File: src/rtl/if_fetch_unit_pkg.sv
// Shared widths, constants and the fetch-queue entry layout for the IF stage.
package if_fetch_unit_pkg;
  localparam int INSTR_W = 32;
  localparam int ADDR_W  = 32;

  localparam logic [INSTR_W-1:0] NOP_INSTR        = 32'h0;
  localparam logic [ADDR_W-1:0]  PC_STEP          = 32'd4;
  localparam logic [ADDR_W-1:0]  DEFAULT_RESET_PC = 32'h0;

  typedef struct packed {
    logic [ADDR_W-1:0]  pc;
    logic [INSTR_W-1:0] instr;
  } fetch_entry_t;

  localparam int ENTRY_W = $bits(fetch_entry_t);

  // Instructions are word aligned; the low two address bits are simply dropped.
  function automatic logic [ADDR_W-1:0] word_align(input logic [ADDR_W-1:0] addr);
    return addr & {{(ADDR_W-2){1'b1}}, 2'b00};
  endfunction
endpackage

File: src/rtl/if_fetch_unit_fetch_queue.sv
// Circular-buffer FIFO holding fetched {pc, instr} entries; flush empties it in one cycle.
module fetch_queue #(
  parameter int DATA_W = 64,
  parameter int DEPTH  = 2
) (
  input  logic              clk,
  input  logic              rst,
  input  logic              push,
  input  logic              pop,
  input  logic              flush,
  input  logic [DATA_W-1:0] wr_data,
  output logic [DATA_W-1:0] rd_data,
  output logic              full,
  output logic              empty
);
  localparam int PTR_W = $clog2(DEPTH);

  logic [DATA_W-1:0] mem [DEPTH];
  logic [PTR_W-1:0]  wr_ptr;
  logic [PTR_W-1:0]  rd_ptr;
  logic [PTR_W:0]    count;
  logic              do_push;
  logic              do_pop;

  assign full    = (count == (PTR_W+1)'(DEPTH));
  assign empty   = (count == '0);
  assign do_pop  = pop & ~empty;
  // A push into a full queue is legal when the head leaves in the same cycle.
  assign do_push = push & (~full | do_pop);
  assign rd_data = mem[rd_ptr];

  always_ff @(posedge clk) begin
    if (rst || flush) begin
      wr_ptr <= '0;
      rd_ptr <= '0;
      count  <= '0;
    end else begin
      if (do_push) wr_ptr <= wr_ptr + 1'b1;
      if (do_pop)  rd_ptr <= rd_ptr + 1'b1;
      case ({do_push, do_pop})
        2'b10:   count <= count + 1'b1;
        2'b01:   count <= count - 1'b1;
        default: count <= count;
      endcase
    end
  end

  always_ff @(posedge clk) begin
    if (!rst && !flush && do_push) mem[wr_ptr] <= wr_data;
  end
endmodule

File: src/rtl/if_fetch_unit.sv
// Instruction-fetch stage: owns the PC, fills the fetch queue and hands words to ID.
module if_fetch_unit
  import if_fetch_unit_pkg::*;
#(
  parameter logic [ADDR_W-1:0] RESET_PC = DEFAULT_RESET_PC,
  parameter int                DEPTH    = 2,
  parameter int                CNT_W    = 32
) (
  input  logic               clk,
  input  logic               rst,
  output logic [ADDR_W-1:0]  im_addr,
  input  logic [INSTR_W-1:0] im_instr,
  input  logic               redirect_valid,
  input  logic [ADDR_W-1:0]  redirect_pc,
  output logic               out_valid,
  input  logic               out_ready,
  output logic [INSTR_W-1:0] out_instr,
  output logic [ADDR_W-1:0]  out_pc,
  output logic [CNT_W-1:0]   fetch_count
);
  logic [ADDR_W-1:0] pc;
  logic              push;
  logic              pop;
  logic              full;
  logic              empty;
  fetch_entry_t      wr_entry;
  fetch_entry_t      head;

  assign im_addr  = pc;
  assign pop      = ~empty & out_ready;
  // Redirect wins over push: the word at the old PC is stale by definition.
  assign push     = ~rst & ~redirect_valid & (~full | pop);
  assign wr_entry = '{pc: pc, instr: im_instr};

  always_ff @(posedge clk) begin
    if (rst)                 pc <= RESET_PC;
    else if (redirect_valid) pc <= word_align(redirect_pc);
    else if (push)           pc <= pc + PC_STEP;
  end

  always_ff @(posedge clk) begin
    if (rst)       fetch_count <= '0;
    else if (push) fetch_count <= fetch_count + 1'b1;
  end

  fetch_queue #(
    .DATA_W(ENTRY_W),
    .DEPTH (DEPTH)
  ) u_fetch_queue (
    .clk    (clk),
    .rst    (rst),
    .push   (push),
    .pop    (pop),
    .flush  (redirect_valid),
    .wr_data(wr_entry),
    .rd_data(head),
    .full   (full),
    .empty  (empty)
  );

  assign out_valid = ~empty;
  assign out_instr = empty ? NOP_INSTR : head.instr;
  assign out_pc    = empty ? '0 : head.pc;
endmodule
File: config.mk
export PLATFORM = ihp-sg13g2
export DESIGN_NAME = if_fetch_unit
export DESIGN_NICKNAME = d
export VERILOG_FILES = /design/src/rtl/if_fetch_unit_pkg.sv /design/src/rtl/if_fetch_unit_fetch_queue.sv /design/src/rtl/if_fetch_unit.sv
export SDC_FILE = /design/constraint.sdc
export NUM_CORES = 1
export LEC_CHECK = 0
export ABC_AREA = 1
export BUFFER_PORTS_ARGS = -buffer_cell sg13g2_buf_2
export CAP_MARGIN = 20
export CORE_MARGIN = 22
export CORE_UTILIZATION = 45
export CTS_BUF_LIST = sg13g2_buf_4
export DETAILED_ROUTE_END_ITERATION = 10
export PLACE_DENSITY = 0.67
export SLEW_MARGIN = 25
export SYNTH_ARGS = -nofsm -noshare
export SYNTH_HDL_FRONTEND = slang
export SYNTH_HIERARCHICAL = 1
export SYNTH_SLANG_ARGS = --single-unit
File: constraint.sdc
create_clock -name clk -period 2.25 [get_ports clk]
set_input_delay 0.225 -clock clk [delete_from_list [all_inputs] [get_ports clk]]
set_output_delay 0.225 -clock clk [all_outputs]
set_load 0.01 [all_outputs]
# Word-level counts from Yosys, hierarchy flattened
# Memory sizes are Yosys's and may differ from the RTL's. A register that Yosys moved wholly into a read port is not among the register bits.
# Index checks and enable logic that the tools add are counted.
# op_classes
add_sub_neg	6
n_eq_ne	3
n_mux	9
bitwise	11
reduce_logical	9
# op_table
cell	n
two-way mux 32 bit	4
adder 32 x 1 -> 32 bit (second input constant)	1
adder 32 x 3 -> 32 bit (second input constant)	1
bitwise AND 1 bit	5
equality test 2 bit (second input constant)	2
two-way mux 1 bit	4
NOT 1 bit	4
case mux 2 bit (2 select lines)	1
nonzero test 2 bit	2
adder 1 bit (second input constant)	2
adder 2 x 1 -> 2 bit (second input constant)	1
equality test 2 x 1 -> 1 bit (second input constant)	1
logical AND 1 bit	2
logical NOT 1 bit	2
logical NOT 2 bit	1
OR 1 bit	2
OR reduction 2 bit	1
subtractor 2 x 1 -> 2 bit (second input constant)	1
logical OR 1 bit	1
# word_totals
ff_bits	68
ramBits	128
input_bits	68
output_inout_bits	129
elab_cells	45
memories	1
# mem_list
memory	words	word_bits	read_ports	rd_ports_with_merged_regs	write_ports	line	text
u_fetch_queue.mem	2	64	1	1	1	if_fetch_unit_fetch_queue.sv:18	logic [DATA_W-1:0] mem [DEPTH];

# Depth between registers and ports, before layout
# depth
word_depth	9
ltp_mapped	17
depth_no_buf	16

# Hierarchy
# Netlist, hierarchy kept.
# modules_own_cells
module	instances	cells_each	area_each_um2
fetch_queue	1	666	12009.5
if_fetch_unit	1	497	6754.8

# Worst setup path after synthesis
# OpenSTA, ideal clock, no wires.
# synth_timing
kind	reg2reg
from	register pc[3], in the netlist im_addr[3]
to	register pc[29], in the netlist im_addr[29]
t_arrival_ps	1947
slack_ps	178
stages_incl_launch_ff	16
path_buffers	0
period_less_slack_ps	2072
path_cell_list	dfrbpq_1 nand2_2 nor3_2 nand4_1 nor3_2 nand4_1 nor3_2 nand4_1 nor3_2 nand3_1 nor3_2 inv_2 nand2_1 nand3_1 o21ai_1 a21oi_2
# synth_between
elab_chain_cells	3
# synth_lines
item	line	text
start, declared	if_fetch_unit.sv:21	logic [ADDR_W-1:0] pc;
start signal, assigned	if_fetch_unit.sv:37	else if (redirect_valid) pc <= word_align(redirect_pc);
start signal, assigned	if_fetch_unit.sv:38	else if (push) pc <= pc + PC_STEP;
adder 32 x 3 -> 32 bit	if_fetch_unit.sv:38	
two-way mux 32 bit	if_fetch_unit.sv:38	
two-way mux 32 bit	if_fetch_unit.sv:37	
# Every way passes these cells. The select of a mux whose other input is x is not followed.
# A chain may end at the register's enable or synchronous reset.

# Final worst setup path
# layout_timing
from	register pc[3], in the netlist im_addr[3]
to	register pc[31], in the netlist im_addr[31]
# The elaborated chain is that of the path after synthesis.

==> summary.md <==
| Metric | Value |
|---|---|
| Final worst path period share | 0.943 |
| Vias per inst | 5.15 |
| Share of cells above drive strength 1 | 0.194 |
| Final WL | 39.3 mm |
| Row count | 53 |
| Setup violators final | 0 |
| Max-fanout violation count | 1 |
| Top Layer Used | Metal4 |
| CP Launch Type | register |
| Well Taps | 0 |
| Clock skew | 11.2 ps |
| CTS tree | done |
| DRT iter0 DRCs | 403 |
| CTS clock-pin slew for the worst setup and hold paths | 50 ps |
| Core footprint | 40900 sq um |
| Finished layout cell area | 23200 sq um |
| Fillcell total | 2342 |
| Slew HR | 0.837 |
| Yosys cell types | 32 |
| Die area | 61600 sq um |
| Critical-path top delay cell | dfrbpq_1 |
| Clock buffer depth | 3 |
| Aggregate global-route resource usage | 0.0853 |
| WP data required | 2520 ps |
| Fin Hold WS | 31.1 ps |
| Outcome | finished, violations left |
| Placed instance area | 21800 sq um |
| PD cells | 333 nW/um^2 |
| #FFs+latches synth | 195 |
| Synthesis Warnings | 4 |
| Starting density of the core | 0.459 |
| Max Cap Viol | 0 |
| Mapped Avg Cell Area | 16.1 sq um |
| GPL Wtd Cong | 0.535 |
| Critical path origin | im_addr[3]$_SDFFE_PP0P_ |
| Metal2 Routed Length | 20.8 mm |
| Crit Path Max Fanout | 4 |
| Hold wc startpoint | redirect_pc[2] |
| Nets@finish | 1761 |
| Fin. Hold Viols | 0 |
| H-Tree Depth | 5 |
| First-pass GRT wire length | 61.7 mm |
| Seq/Total Area, Yosys | 0.509 |
| Arrival time at the worst endpoint | 2390 ps |
| Failing checks | fanout limit |
| R2R Path Start | im_addr[3]$_SDFFE_PP0P_ |
| Vias in the first global route | 9326 |
| Routed wl Metal3 | 17.9 mm |
| Routed len/inst | 23.2 um |
| CTS root buf | buf_4 |
| Final Slew Violations | 0 |
| CP cell instances | nand2_2 > nor3_2 > nand4_1 > nor3_2 > nand4_1 > buf_2 > nor3_2 > nand4_1 > nor3_2 > nand3_1 > buf_4 > nor3_2 > nand2_1 > nand2_1 > nand3_1 > nand2_1 > a21oi_2 |
| Worst-Margin Slew | 409 ps |
| Antenna Cells | 0 |
| Routed Antenna Nets | 0 |
| CTS Buf Count | 49 |
| Area grow syn2layout | 23.8% |
| Vias | 8724 |
| Most frequent cells in the layout | nand2_1, buf_2, tiehi, dfrbpq_1, nand3_1 |
| Crit Path Category | reg -> reg |
| Largest net degree at the start of global routing | 17 |
| Total iterations of the first detailed-routing run | 5 |
| Die W | 248 um |
| Leakage | 1200 nW |
| Synthesized area | 18800 sq um |
| Chip height | 248 um |
| Peak VDD IR | 6990 uV |
| Half-perimeter wire length after placement | 30.9 mm |
| Drt drc | 0 |
| Later-pin clock latency in the skew report | 400 ps |
| RSZ-0062 raised after global routing | yes |
| Ports | 197 |
| CP max stage delay | 190 ps |
| CP endpoint kind | register |
| Gate Count Post-Synth | 1163 |
| Initial antenna violation count | 0 |
| Post-route minimum period | 2120 ps |
| Clock sink count | 195 |
| Hold crit path type | in -> reg |
| Fmax | 0.471 GHz |
| Worst path most repeated cell | nor3_2 |
| Metal4 wire len | 566 um |
| Dominant synthesized flop cell | dfrbpq_1 |
| PortBufs | 192 |
| Most common cell after layout, fill and taps aside | nand2_1 |
| Gr ovfl total | 0 |
==> worst paths after layout <==
| check | to | slack (ps) | cells after the start |
|---|---|---|---|
| max reg2reg | im_addr[31]$_SDFFE_PP0P_ | 130 | 17 |
| max | im_addr[31]$_SDFFE_PP0P_ | 130 | 17 |
| min | im_addr[2]$_SDFFE_PP0P_ | 30 | 3 |
| min reg2reg | u_fetch_queue/mem[1][2]$_DFFE_PP_ | 290 | 2 |
==> area by class of cell <==
type	count	area, sq um	share of cell area
timing repair buffer	359	3340	0.144
tie	201	1460	0.0628
sequential	195	9550	0.411
clock buffer	49	711	0.0306
inverter	62	345	0.0148
multi-input combinational	825	7800	0.336
clock inverter	3	16.3	0.000703
==> critical path, delay by kind of cell, from the launching register on <==
kind	cells	cell delay, ps
compound gates	1	50
simple gates	14	1540
buf+inv	2	220
flops	1	190
==> per-layer routing <==
layer	up-vias	GRT usage
Metal1	4831	-
Metal2	3795	0.205
Metal3	98	0.142
Metal4	0	0.000569
Metal5	-	0
==> cell usage after synthesis, types with 8 or more instances <==
cell type / count / area (sq um)
inv_1: 59 / 321
buf_8: 10 / 236
nand2_2: 52 / 566
a21oi_1: 40 / 363
nor3_1: 28 / 254
buf_1: 26 / 189
nor3_2: 8 / 131
dfrbpq_1: 195 / 9550
o21ai_1: 57 / 517
nor2b_1: 72 / 653
nand3_1: 146 / 1320
buf_2: 30 / 272
nor2_1: 56 / 406
nand2_1: 252 / 1830
mux2_1: 64 / 1160
==> stage by stage <==
stage          std cells  setup slack (ps)   util  TNS [ps]  power, mW
5_1_grt             1694             -39.8  0.568     -50.0       8.06
3_5_place_dp        1600              5.56  0.534         0       6.14
3_3_place_gp        1600              40.5  0.534         0       6.12
4_1_cts             1684              29.4  0.565         0       7.79
2_1_floorplan       1361               178      -         0       5.89
6_report            1694               129  0.568         0       7.74
==> registers in the layout, indices dropped and copies added (netlist names), named ones only <==
name,count
u_fetch_queue/rd_ptr,1
u_fetch_queue/mem,128
im_addr,30
u_fetch_queue/count,2
fetch_count,32
u_fetch_queue/wr_ptr,1
==> kinds of logic (layout without fill, tap and decap cells) <==
family | after synthesis | after routing | synth area share
compound gates | 111 | 111 | 0.0564
flops | 195 | 195 | 0.509
buf+inv | 140 | 473 | 0.0746
other cells | 3 | 201 | 0.00116
xor+xnor | 5 | 5 | 0.00387
mux | 64 | 64 | 0.0619
simple gates | 645 | 645 | 0.293
==> repair_timing <==
action                                  CTS  global route
hold buffers                             31             5
endpoints found under the hold margin    54             7
resized for setup                         0             5
setup buffers                             1             5
pin swaps                                 1             2
endpoints found under the setup margin    2            17
==> power by group <==
part / total (mW) / switching, mW / internal, mW
Sequential: 5.31 / 0.161 / 5.15
Clock: 1.62 / 0.820 / 0.802
Combinational: 0.811 / 0.367 / 0.444
Total: 7.74 / 1.35 / 6.39
(Power assumes the default switching activity.)
